`config.mk`:
```
export PLATFORM = asap7
export DESIGN_NAME = ahb_write_slave
export DESIGN_NICKNAME = d
export VERILOG_FILES = /design/src/rtl/ahb_write_slave.sv
export SDC_FILE = /design/constraint.sdc
export NUM_CORES = 1
export LEC_CHECK = 0
export BUFFER_PORTS_ARGS = -buffer_cell BUFx3_ASAP7_75t_R
export CORE_MARGIN = 1
export CORE_UTILIZATION = 31
export CORNER = TC
export CTS_CLUSTER_SIZE = 10
export DETAILED_ROUTE_END_ITERATION = 8
export HOLD_SLACK_MARGIN = 8.0
export PLACE_DENSITY = 0.56
export SLEW_MARGIN = 20
export SYNTH_ARGS = -nofsm -noshare
export SYNTH_HDL_FRONTEND = slang
export SYNTH_SLANG_ARGS = --single-unit
```
`constraint.sdc`:
```
# times in ps, capacitances in fF
create_clock -name hclk -period 330 [get_ports hclk]
set_clock_uncertainty 20 [all_clocks]
set_input_delay 0 -clock hclk [delete_from_list [all_inputs] [get_ports hclk]]
set_output_delay 0 -clock hclk [all_outputs]
set_load 5 [all_outputs]
```
`src/rtl/ahb_write_slave.sv`:
```
// AHB-Lite slave write path for the 8-bit register block.
// Holds payload/size registers and inserts programmable wait states and two-cycle ERROR responses.
module ahb_write_slave #(
  parameter int WAIT_STATES = 1
) (
  input  logic       hclk,
  input  logic       hreset_n,
  input  logic       hsel_x,
  input  logic       hready,
  input  logic       hwrite,
  input  logic [1:0] htrans,
  input  logic [2:0] hsize,
  input  logic [1:0] haddr,
  input  logic [7:0] hwdata,
  output logic       hreadyout,
  output logic       hresp,
  output logic [7:0] payload_0,
  output logic [7:0] payload_1,
  output logic [4:0] data_size,
  output logic       wr_valid,
  output logic [1:0] wr_addr
);

  localparam int CW = (WAIT_STATES < 1) ? 1 : $clog2(WAIT_STATES + 1);
  localparam logic [CW-1:0] CNT_LOAD = CW'(WAIT_STATES);

  typedef enum logic [1:0] {
    IDLE,
    DATA,
    ERR
  } state_t;

  state_t          state_q, state_d;
  logic [CW-1:0]   cnt_q, cnt_d;
  logic [1:0]      addr_q, addr_d;
  logic            addr_err_q, addr_err_d;
  logic [7:0]      payload_0_q, payload_0_d;
  logic [7:0]      payload_1_q, payload_1_d;
  logic [4:0]      data_size_q, data_size_d;
  logic            wr_valid_q, wr_valid_d;
  logic [1:0]      wr_addr_q, wr_addr_d;

  logic accept;
  logic data_err;
  logic start_phase;
  logic unused_htrans;

  assign unused_htrans = htrans[0];
  assign accept   = hsel_x & hready & htrans[1] & hwrite;
  // data_size only holds 5 bits, so any upper hwdata bit makes that write illegal
  assign data_err = addr_err_q | ((addr_q == 2'd3) & (hwdata[7:5] != 3'b000));

  always_comb begin
    state_d     = state_q;
    cnt_d       = cnt_q;
    addr_d      = addr_q;
    addr_err_d  = addr_err_q;
    payload_0_d = payload_0_q;
    payload_1_d = payload_1_q;
    data_size_d = data_size_q;
    wr_valid_d  = 1'b0;
    wr_addr_d   = wr_addr_q;
    hreadyout   = 1'b1;
    hresp       = 1'b0;
    start_phase = 1'b0;

    case (state_q)
      IDLE: begin
        start_phase = accept;
      end
      DATA: begin
        if (data_err) begin
          hreadyout = 1'b0;
          hresp     = 1'b1;
          state_d   = ERR;
        end else if (cnt_q != '0) begin
          hreadyout = 1'b0;
          cnt_d     = cnt_q - CW'(1'b1);
        end else begin
          case (addr_q)
            2'd1:    payload_0_d = hwdata;
            2'd2:    payload_1_d = hwdata;
            2'd3:    data_size_d = hwdata[4:0];
            default: ;
          endcase
          wr_valid_d  = 1'b1;
          wr_addr_d   = addr_q;
          state_d     = IDLE;
          start_phase = accept;
        end
      end
      ERR: begin
        hresp       = 1'b1;
        state_d     = IDLE;
        start_phase = accept;
      end
      default: state_d = IDLE;
    endcase

    // a newly accepted address phase overrides the return to IDLE
    if (start_phase) begin
      state_d    = DATA;
      cnt_d      = CNT_LOAD;
      addr_d     = haddr;
      addr_err_d = (haddr == 2'd0) | (hsize != 3'b000);
    end
  end

  always_ff @(posedge hclk or negedge hreset_n) begin
    if (!hreset_n) begin
      state_q     <= IDLE;
      cnt_q       <= '0;
      addr_q      <= '0;
      addr_err_q  <= 1'b0;
      payload_0_q <= '0;
      payload_1_q <= '0;
      data_size_q <= '0;
      wr_valid_q  <= 1'b0;
      wr_addr_q   <= '0;
    end else begin
      state_q     <= state_d;
      cnt_q       <= cnt_d;
      addr_q      <= addr_d;
      addr_err_q  <= addr_err_d;
      payload_0_q <= payload_0_d;
      payload_1_q <= payload_1_d;
      data_size_q <= data_size_d;
      wr_valid_q  <= wr_valid_d;
      wr_addr_q   <= wr_addr_d;
    end
  end

  assign payload_0 = payload_0_q;
  assign payload_1 = payload_1_q;
  assign data_size = data_size_q;
  assign wr_valid  = wr_valid_q;
  assign wr_addr   = wr_addr_q;

endmodule

```
* Yosys cells after proc, flatten, opt, wreduce, memory -nomap -nowiden
Cells that the tools add are included.
** Operators by class
- Bitwise logic cells :: 8
- Equality and inequality tests :: 8
- Reduce and logical (&&, ||, !) cells :: 12
- Add/subtract/negate cells :: 1
- Mux-type cells :: 17
** Operator list (count)
- $reduce_and A4 Y1 :: 3
- $mux W1 :: 11
- $eq A2 B2 Y1 const B :: 3
- $mux W2 :: 3
- $reduce_bool A3 Y1 :: 2
- $and A1 B1 Y1 :: 4
- $eq A2 B1 Y1 const B :: 2
- $logic_not A2 Y1 :: 2
- $ne A4 B4 Y1 const B :: 1
- $pmux W1 S2 :: 2
- $pmux W2 S2 :: 1
- $reduce_and A2 Y1 :: 2
- $reduce_and A3 Y1 :: 1
- $ne A2 B1 Y1 const B :: 1
- $ne A2 B2 Y1 const B :: 1
- $not A1 Y1 :: 2
- $or A1 B1 Y1 :: 2
- $reduce_bool A2 Y1 :: 1
- $reduce_or A2 Y1 :: 1
- $sub A1 B1 Y1 const B :: 1
** Word-level totals
- Register bits :: 30
- Input bits :: 20

* Depth between registers and ports, before layout
Gate-level depths: netlist of the first run.
- Depth in word-level cells :: 8
- Mapped depth :: 5
- Gate-level depth less buffers :: 4

* Least setup slack after synthesis of the first run
No wires, ideal clock.
- Path type :: reg2reg
- From :: register state_q[0]
- To :: register payload_1_q[0], in the netlist payload_1[0]
- Path slack :: 84.6 ps
- Arrival :: 206.3 ps
- Required time :: 290.9 ps
- Library setup time :: 19.1 ps
- Cell stages (with the launch flop) :: 6
- Path buffers :: 1
- Cell sequence :: DFFASRHQNx1 > INVx1 > AND4x1 > BUFx3 > AND2x2 > AO21x1
** Between the ends
- Word-level cells in the longest chain between the ends :: 2
** RTL lines
- start, declared :: RTL line 33 : state_t state_q, state_d;
- start signal, assigned :: RTL line 121 : state_q <= state_d;
- $eq A2 B1 Y1 :: RTL line 67 : case (state_q)
- $reduce_and A4 Y1 (no line)
- end signal, assigned :: RTL line 126 : payload_1_q <= payload_1_d;
- end, declared :: RTL line 38 : logic [7:0] payload_1_q, payload_1_d;
Every way passes these cells.
A chain may end at the register's enable or synchronous reset.

* Worst setup path in the final report of the first run
- From :: register addr_q[1]
- To :: output port hresp
** Between the ends
- Word-level cells in the longest chain between the ends :: 5
** RTL lines
- start, declared :: RTL line 35 : logic [1:0] addr_q, addr_d;
- start signal, assigned :: RTL line 123 : addr_q <= addr_d;
- $eq A2 B2 Y1 :: RTL line 51 : assign data_err = addr_err_q | ((addr_q == 2'd3) & (hwdata[7:5] != 3'b000));
- $and A1 B1 Y1 :: RTL line 51
- $or A1 B1 Y1 :: RTL line 51
- $mux W1 :: RTL line 72 : if (data_err) begin
- $pmux W1 S2 :: RTL line 67
- end, declared :: RTL line 16 : output logic hresp,
Every way passes these cells.

==> flow_summary.toml, run 1 <==
[placement]
hpwl_um = 328
placed_cell_area_um2 = 27.6
routabilityCongestion = 0.515
port_buffers = 44

[pwr]
vdd_ir_drop_max_mv = 1.58
powerDensity_nw_per_um2 = 5710
static-leakage-power_nw = 27.6

[yosys]
avgSynthCellArea_um2 = 0.143
synth_sequential_area_ratio_pct = 54.5
yosysWarningCount = 1
postSynthRegisterBits = 30
syn-cell-area_um2 = 20.8
netlist_instances = 146
async_reset_ff_share_pct = 100
dominantRegCellSynth = "DFFASRHQNx1_ASAP7_75t_R"
synth.distinct_cells = 22

[worst_setup_path]
max_stage_delay_ps = 77
rr_worst_depth = 5
worst_path_cell_with_the_longest_stage_delay = "DFFASRHQNx1_ASAP7_75t_R"
worstPathCellList = "NOR2x2, AOI21x1, NOR2x1, AO21x1, BUFx3"
cp-end-kind = "primary output"
timing.setup.critical_path_class = "register to primary output"
crit-reg2reg-launch = "addr_q[1]"
timing.critical_path.buf_inv = 1
timing.reg2reg.setup_slack_ps = 62
worst_r2r_endpoint = "payload_1[5]"
critical_path.startpoint_type = "register"
timing.critical_path.fanout_max = 10
arr_time_crit_path_ps = 269
worst_ep_required_time_ps = 310
path_delay_family = "flip-flops"

[cells_and_area]
multiInputGateArea_um2 = 7.80
fillCellCount = 381
final-seq-area_um2 = 11.4
final_core_util_pct = 49.3
n_antenna_cell = 0
design_area_um2 = 32.6
layout-area-overhead-vs-synth_pct = 56.2
drive_gt1_share_pct = 45.4
design.final.nets = 303

[grt]
grt_max_degree = 31
grt_pass1_wl_um = 769
first_global_vias = 1748
globalRouteOverflowTotal = 0
grt_usage_pct = 6.03

[route]
routed_via_count = 1797
drt_first_pass_iters = 3
routed_wirelength_um = 470
dr_wl_m3_um = 233
routedWlPerCell_um = 1.37
drc_errors = 0
top_signal_layer_used = "M5"
final_antenna_net_count = 0
detailedRoute.firstIterationViolations = 28
m2_length_um = 165
wl_m4_um = 40
route.detailed.vias_per_inst = 5.22

[run_status]
run_status = "finished clean"

[timing]
rsz0062_at_grt = "false"
report.final.hold_viol_count = 0
report.final.setup_viol = 0
min_period_over_period_pct = 87.7
fmaxAchievable_ghz = 3.46
setup-tns-final_ps = 0
tightest_slew_ps = 128
final_slew_violations = 0
slew_headroom_pct = 60.0
finalWorstPathRequiredPeriod_ps = 289

[die]
die-width_um = 10.2
design.die.area_um2 = 104
floorplan.initialDensity_pct = 31.6
std_cell_rows = 30
core_um2 = 66.0
io_pins = 46
floorplan.die.height_um = 10.2

[cts]
htreeDepth = 2
cts-buffers-inserted = 5
path_clk_slew_ps = 29
clk-insertion-delay-late_ps = 50
cts.path.max_buffers = 2
clockRootBuffer = "BUFx2_ASAP7_75t_R"
cts_tree = "done"
cts.sink_count = 30
cts-resized-gates = 0

[worst_hold_path]
worst_hold_endpoint = "state_q[0]"
holdCritPathClass = "input pin to register"
hold-path-cell-count = 5
holdCritStartpoint = "hwrite"

[run]
drv_cap = 0
sequential cells by signal, summed over array words and instances (netlist names):
signal and count:
wr_valid 1, state_q 2, payload_0 8, addr_q 2, cnt_q 1, wr_addr 2, data_size 5, addr_err_q 1
payload_1 8
placed cells by master, fill, tap and decap left out, types with 8 or more instances in the layout:
master / instances
BUFx3_ASAP7_75t_R: 45
INVx1_ASAP7_75t_R: 32
AO21x1_ASAP7_75t_R: 29
DFFASRHQNx1_ASAP7_75t_R: 30
OA21x2_ASAP7_75t_R: 8
TIEHIx1_ASAP7_75t_R: 30
AND3x1_ASAP7_75t_R: 8
BUFx2_ASAP7_75t_R: 64
AOI21x1_ASAP7_75t_R: 10
worst max path at each step:
stage,startpoint,end,slack (ps),cells past startpoint
after floorplan,state_q[0],payload_1[0],85,5
after global placement,addr_q[1],data_size[2],77,4
after detailed placement,addr_q[1],data_size[0],76,4
after CTS,addr_q[1],hresp,36,5
after global routing,addr_q[1],hresp,24,5
final,addr_q[1],hresp,41,5
layout make-up:
cell class	count	area share, %
tie cells	30	4.03
inverters	32	4.30
well taps	60	5.37
repair buffers	104	25.3
flip-flops and latches	30	34.9
clock inverters	2	0.448
multi-input cells	80	24.0
clock buffers	6	1.66
Yosys cell counts, types with 2 or more instances:
cell / count / share of area [%]
AND4x1_ASAP7_75t_R: 4 / 2.0
DFFASRHQNx1_ASAP7_75t_R: 30 / 55
AOI21x1_ASAP7_75t_R: 10 / 5.6
OA211x2_ASAP7_75t_R: 3 / 1.7
NOR2x1_ASAP7_75t_R: 3 / 1.3
NAND2x1_ASAP7_75t_R: 4 / 1.7
BUFx2_ASAP7_75t_R: 2 / 0.70
AO21x1_ASAP7_75t_R: 29 / 12
INVx1_ASAP7_75t_R: 32 / 6.7
AND3x1_ASAP7_75t_R: 8 / 3.4
AND2x2_ASAP7_75t_R: 3 / 1.3
OA21x2_ASAP7_75t_R: 8 / 3.9
timing repair:
item                                   in CTS  in global routing
hold buffers                               59                  0
setup buffers                               0                  0
endpoints found under the hold margin      57                  0
through the flow:
stage / std cells / worst slack [ps] / hold WS, ps / power (mW)
after detailed placement: 277 / 76.2 / -5.31 / 0.111
after CTS: 344 / 36.4 / 8.83 / 0.187
after global routing: 344 / 23.9 / 10.6 / 0.194
after floorplan: 175 / 84.6 / -41.2 / 0.0978
final: 344 / 40.6 / 9.12 / 0.186
after global placement: 277 / 76.6 / -4.89 / 0.111
worst register-to-register path: cells and delay by family, from the launching register on:
family          cells  stage delay, ps
compound gates      1              24
buf+inv             2              45
flops               1              79
simple gates        2              85
cell families after synthesis:
| kind of cell | after synthesis | synth area share [%] |
|---|---|---|
| flip-flops | 30 | 54.5 |
| AO/OA/AOI/OAI | 52 | 24.4 |
| buffers and inverters | 35 | 7.83 |
| other | 1 | 0.210 |
| AND/OR/NAND/NOR | 28 | 13.0 |
where the power goes:
group / leakage, nW / internal (mW) / switching, mW / total [mW]
clock network: 0.733 / 0.0279 / 0.0377 / 0.0656
registers: 4.40 / 0.0692 / 0.00477 / 0.0740
logic: 22.4 / 0.0231 / 0.0233 / 0.0464
layer usage:
| metal | vias to the layer above | GRT usage (%) |
|---|---|---|
| M1 | 723 | - |
| M2 | 951 | 12.7 |
| M3 | 86 | 12.1 |
| M4 | 37 | 2.12 |
| M5 | 0 | 2.71 |
| M6 | 0 | 0 |
| M7 | - | 0 |
Note: power is estimated with default switching activity, not from simulation.
==> run 2, diff against run 1 <==
- CELL_PAD_IN_SITES_DETAIL_PLACEMENT: default -> 1
- CELL_PAD_IN_SITES_GLOBAL_PLACEMENT: default -> 1
- PLACE_DENSITY: 0.56 -> 0.67
==> flow_summary.toml, run 2 (same netlist as run 1, synthesis figures left out) <==
[run_status]
run_status = "finished clean"

[timing]
min_period_over_period_pct = 88.7
tightest_slew_ps = 130
hold-worst-slack_ps = 8.73
slew_headroom_pct = 59.3
setup-tns-final_ps = 0
finalWorstPathRequiredPeriod_ps = 293
fin_ws_ps = 37.3
fmaxAchievable_ghz = 3.42
report.final.setup_viol = 0
report.final.hold_viol_count = 0
final_slew_violations = 0
rsz0062_at_grt = "false"

[route]
drt_first_pass_iters = 4
final_antenna_net_count = 0
wl_m4_um = 38
routed_wirelength_um = 509
detailedRoute.firstIterationViolations = 20
route.detailed.vias_per_inst = 5.28
routed_via_count = 1806
routedWlPerCell_um = 1.49
m2_length_um = 187
dr_wl_m3_um = 251
drc_errors = 0

[die]
io_pins = 46
die-width_um = 10.2
floorplan.die.height_um = 10.2
design.die.area_um2 = 104
std_cell_rows = 30
core_um2 = 66.0
floorplan.initialDensity_pct = 31.6

[placement]
port_buffers = 44
routabilityCongestion = 0.510
dp_slack_ps = 75.0
hpwl_um = 345

[cts]
clockRootBuffer = "BUFx2_ASAP7_75t_R"
cts.path.max_buffers = 2
cts-resized-gates = 0
path_clk_slew_ps = 30
htreeDepth = 2
cts.sink_count = 30
clk-insertion-delay-late_ps = 50
cts-buffers-inserted = 5
cts_tree = "done"

[pwr]
static-leakage-power_nw = 27.6
powerDensity_nw_per_um2 = 6070
vdd_ir_drop_max_mv = 1.97

[cells_and_area]
layout-area-overhead-vs-synth_pct = 56.1
drive_gt1_share_pct = 45.0
design.final.nets = 301
fillCellCount = 505
final_common_cell = "BUFx2_ASAP7_75t_R"
layout.cells.most_common_list = "63 x BUFx2_ASAP7_75t_R, 45 x BUFx3_ASAP7_75t_R, 32 x INVx1_ASAP7_75t_R, 30 x DFFASRHQNx1_ASAP7_75t_R, 30 x TIEHIx1_ASAP7_75t_R"
n_antenna_cell = 0

[worst_hold_path]
holdCritStartpoint = "htrans[1]"
holdCritPathClass = "input pin to register"
hold-path-cell-count = 5
worst_hold_endpoint = "state_q[0]"

[worst_setup_path]
timing.reg2reg.setup_slack_ps = 61
cp-end-kind = "primary output"
arr_time_crit_path_ps = 273
timing.critical_path.fanout_max = 10
worst_r2r_endpoint = "payload_1[0]"
rr_worst_depth = 5
crit-reg2reg-launch = "addr_q[1]"
worst_ep_required_time_ps = 310
critical_path.startpoint_type = "register"
timing.setup.critical_path_class = "register to primary output"

[grt]
grt_max_degree = 31
grt_usage_pct = 6.49
globalRouteOverflowTotal = 0
grt_pass1_wl_um = 835
first_global_vias = 1833

[run]
drv_cap = 0
[run 2: power breakdown]
group / internal, mW / leakage [nW] / switching (mW)
sequential: 0.0693 / 4.40 / 0.00489
clock: 0.0410 / 0.955 / 0.0361
combinational: 0.0228 / 22.3 / 0.0233
[run 2: layout make-up]
class	count	area, um^2	share of cell area, %
clock buffers	8	0.816	2.51
inverters	32	1.40	4.30
multi-input cells	80	7.80	24.0
flip-flops and latches	30	11.4	34.9
well taps	60	1.75	5.38
tie cells	30	1.31	4.03
repair buffers	102	8.09	24.9
[run 2: per-stage QoR]
stage / util, % / cells / power, mW / cell area (um^2)
2_1_floorplan: - / 175 / 0.0978 / 22.1
3_3_place_gp: 41.7 / 277 / 0.111 / 27.6
3_5_place_dp: 41.7 / 277 / 0.111 / 27.6
4_1_cts: 49.3 / 342 / 0.199 / 32.5
5_1_grt: 49.3 / 342 / 0.204 / 32.5
6_report: 49.3 / 342 / 0.197 / 32.5
[run 2: per-layer routing]
layer  part of all wire [%]  global-route usage (%)
M6                        0                       0
M3                       49                    13.3
M5                      6.1                    2.88
M7                        0                       0
M2                       37                    13.6
M4                      7.5                    2.00
[run 2: worst max-delay path by stage]
stage | endpoint | startpoint
floorplan | payload_1[0] | state_q[0]
global placement | data_size[3] | addr_q[1]
detailed placement | data_size[3] | addr_q[1]
CTS | hresp | addr_q[1]
global route | hresp | addr_q[1]
finish | hresp | addr_q[1]
[run 2: critical path: stages, from the launching register on]
cell and delay [ps]:
DFFASRHQNx1_ASAP7_75t_R 78, NOR2x2_ASAP7_75t_R 22, AOI21x1_ASAP7_75t_R 42, NOR2x1_ASAP7_75t_R 28, AO21x1_ASAP7_75t_R 27, BUFx3_ASAP7_75t_R 23
[run 2: what timing repair did]
item	CTS	global route
hold endpoints to repair	57	0
hold buffers	57	0
setup buffers	0	0
==> run 3, diff against run 2 <==
- RECOVER_POWER: default -> 100
==> flow_summary.toml, run 3 (same netlist as run 1, synthesis figures left out) <==
[run_status]
run_status = "finished clean"

[cells_and_area]
fillCellCount = 518
n_antenna_cell = 0
design_area_um2 = 32.1
design.final.nets = 301
drive_gt1_share_pct = 44.7
layout.cells.most_common_list = "90 x BUFx2_ASAP7_75t_R, 32 x INVx1_ASAP7_75t_R, 30 x AO21x1_ASAP7_75t_R, 30 x DFFASRHQNx1_ASAP7_75t_R, 30 x TIEHIx1_ASAP7_75t_R"
layout-area-overhead-vs-synth_pct = 54.1
final_common_cell = "BUFx2_ASAP7_75t_R"

[timing]
fmaxAchievable_ghz = 3.38
final_slew_violations = 0
rsz0062_at_grt = "false"
setup-tns-final_ps = 0
slew_headroom_pct = 59.3
finalWorstPathRequiredPeriod_ps = 296
report.final.setup_viol = 0
min_period_over_period_pct = 89.6
tightest_slew_ps = 130
report.final.hold_viol_count = 0

[worst_setup_path]
crit-reg2reg-launch = "addr_q[1]"
critical_path.startpoint_type = "register"
cp-end-kind = "primary output"
timing.critical_path.fanout_max = 10
worst_ep_required_time_ps = 310
worstPathCellList = "NOR2x2, AOI21x1, NOR2x1, AO21x1, BUFx2"
arr_time_crit_path_ps = 276
max_stage_delay_ps = 78
cp-startpoint = "addr_q[1]"
worst_path_cell_with_the_longest_stage_delay = "DFFASRHQNx1_ASAP7_75t_R"
path_delay_family = "flip-flops"
timing.critical_path.buf_inv = 1
timing.setup.critical_path_class = "register to primary output"

[pwr]
vdd_ir_drop_max_mv = 1.97
total_power_mw = 0.196
powerDensity_nw_per_um2 = 6110
static-leakage-power_nw = 25.9
sw_frac_of_total_pct = 32.7
share_comb_of_total_power_pct = 22.9
p_int_mw = 0.132
p_switching_mw = 0.0643
seq_power_share_pct = 37.8
clockPowerShare_pct = 39.3

[die]
std_cell_rows = 30
die-width_um = 10.2
design.die.area_um2 = 104
floorplan.die.height_um = 10.2
floorplan.initialDensity_pct = 31.6
core_um2 = 66.0
io_pins = 46

[placement]
hpwl_um = 345
placed_cell_area_um2 = 27.6
routabilityCongestion = 0.510
port_buffers = 44

[grt]
grt_usage_pct = 6.49
globalRouteOverflowTotal = 0
grt_pass1_wl_um = 835
grt_max_degree = 31
first_global_vias = 1833

[route]
drc_errors = 0
detailedRoute.firstIterationViolations = 20
final_antenna_net_count = 0
routed_wirelength_um = 509
drt_first_pass_iters = 4
route.detailed.vias_per_inst = 5.28
routedWlPerCell_um = 1.49
routed_via_count = 1806

[worst_hold_path]
holdCritStartpoint = "htrans[1]"
holdCritPathClass = "input pin to register"

[cts]
cts-resized-gates = 0
path_clk_slew_ps = 30
cts.path.max_buffers = 2
clk-insertion-delay-late_ps = 50
cts-buffers-inserted = 5
htreeDepth = 2
clockRootBuffer = "BUFx2_ASAP7_75t_R"
cts.sink_count = 30
cts_tree = "done"

[run]
drv_cap = 0
-- run 3: changes by cell type in the layout (fill, tap and decap cells not counted) --
cell / previous run / this run
AO21x2_ASAP7_75t_R: 1 / 0
BUFx3_ASAP7_75t_R: 45 / 18
AO21x1_ASAP7_75t_R: 29 / 30
BUFx2_ASAP7_75t_R: 63 / 90
-- run 3: through the flow --
stage / worst slack [ps] / std cells / util [%] / hold slack (ps)
2_1_floorplan: 84.6 / 175 / - / -41.2
3_3_place_gp: 76.4 / 277 / 41.7 / -4.91
3_5_place_dp: 75.0 / 277 / 41.7 / -4.75
4_1_cts: 36.9 / 342 / 49.3 / 8.01
5_1_grt: 20.8 / 342 / 48.7 / 11.4
6_report: 34.4 / 342 / 48.7 / 8.63
-- run 3: final timing paths --
| path | endpoint | slack, ps | cells after the start |
|---|---|---|---|
| max | hresp | 34 | 5 |
| min | state_q[0] | 9 | 5 |
| max reg2reg | payload_1[0] | 61 | 5 |
| min reg2reg | payload_0[7] | 49 | 2 |
| max in group asynchronous | wr_valid | 247 | 5 |
| min in group asynchronous | payload_1[7] | 11 | 5 |
-- run 3: layout make-up --
type	instances	area (um^2)	area share, %
inverter	32	1.40	4.36
timing repair buffer	102	7.70	24.0
tie	30	1.31	4.08
multi-input combinational	80	7.79	24.2
clock buffer	8	0.816	2.54
tap	60	1.75	5.44
sequential	30	11.4	35.4
-- run 3: routing by layer --
layer / wire, um / GRT usage [%] / up-vias / part of all wire (%)
M6: 0 / 0 / 0 / 0
M7: 0 / 0 / - / 0
M3: 251 / 13.3 / 78 / 49
M4: 40 / 2.00 / 33 / 7.9
M1: - / - / 719 / -
M2: 186 / 13.6 / 976 / 37
M5: 31 / 2.88 / 0 / 6.1
-- run 3: what timing repair did --
action | CTS | global route
setup buffers | 0 | 0
endpoints found under the setup margin | 0 | 0
hold buffers | 57 | 0
hold endpoints to repair | 57 | 0
-- run 3: worst reg2reg max path, stage delays in order (launching register included) --
cell and delay [ps]:
DFFASRHQNx1_ASAP7_75t_R 80, INVx1_ASAP7_75t_R 26, AND2x2_ASAP7_75t_R 43, AND2x2_ASAP7_75t_R 41, AO21x1_ASAP7_75t_R 25, BUFx2_ASAP7_75t_R 17
-- run 3: power by group through the flow --
stage	Combinational (mW)	Clock (mW)	Sequential [mW]
final	0.0450	0.0772	0.0742
after global routing	0.0476	0.0813	0.0745
after CTS	0.0459	0.0790	0.0742
after detailed placement	0.0350	0	0.0764
after global placement	0.0349	0	0.0763
after floorplan	0.0221	0	0.0757
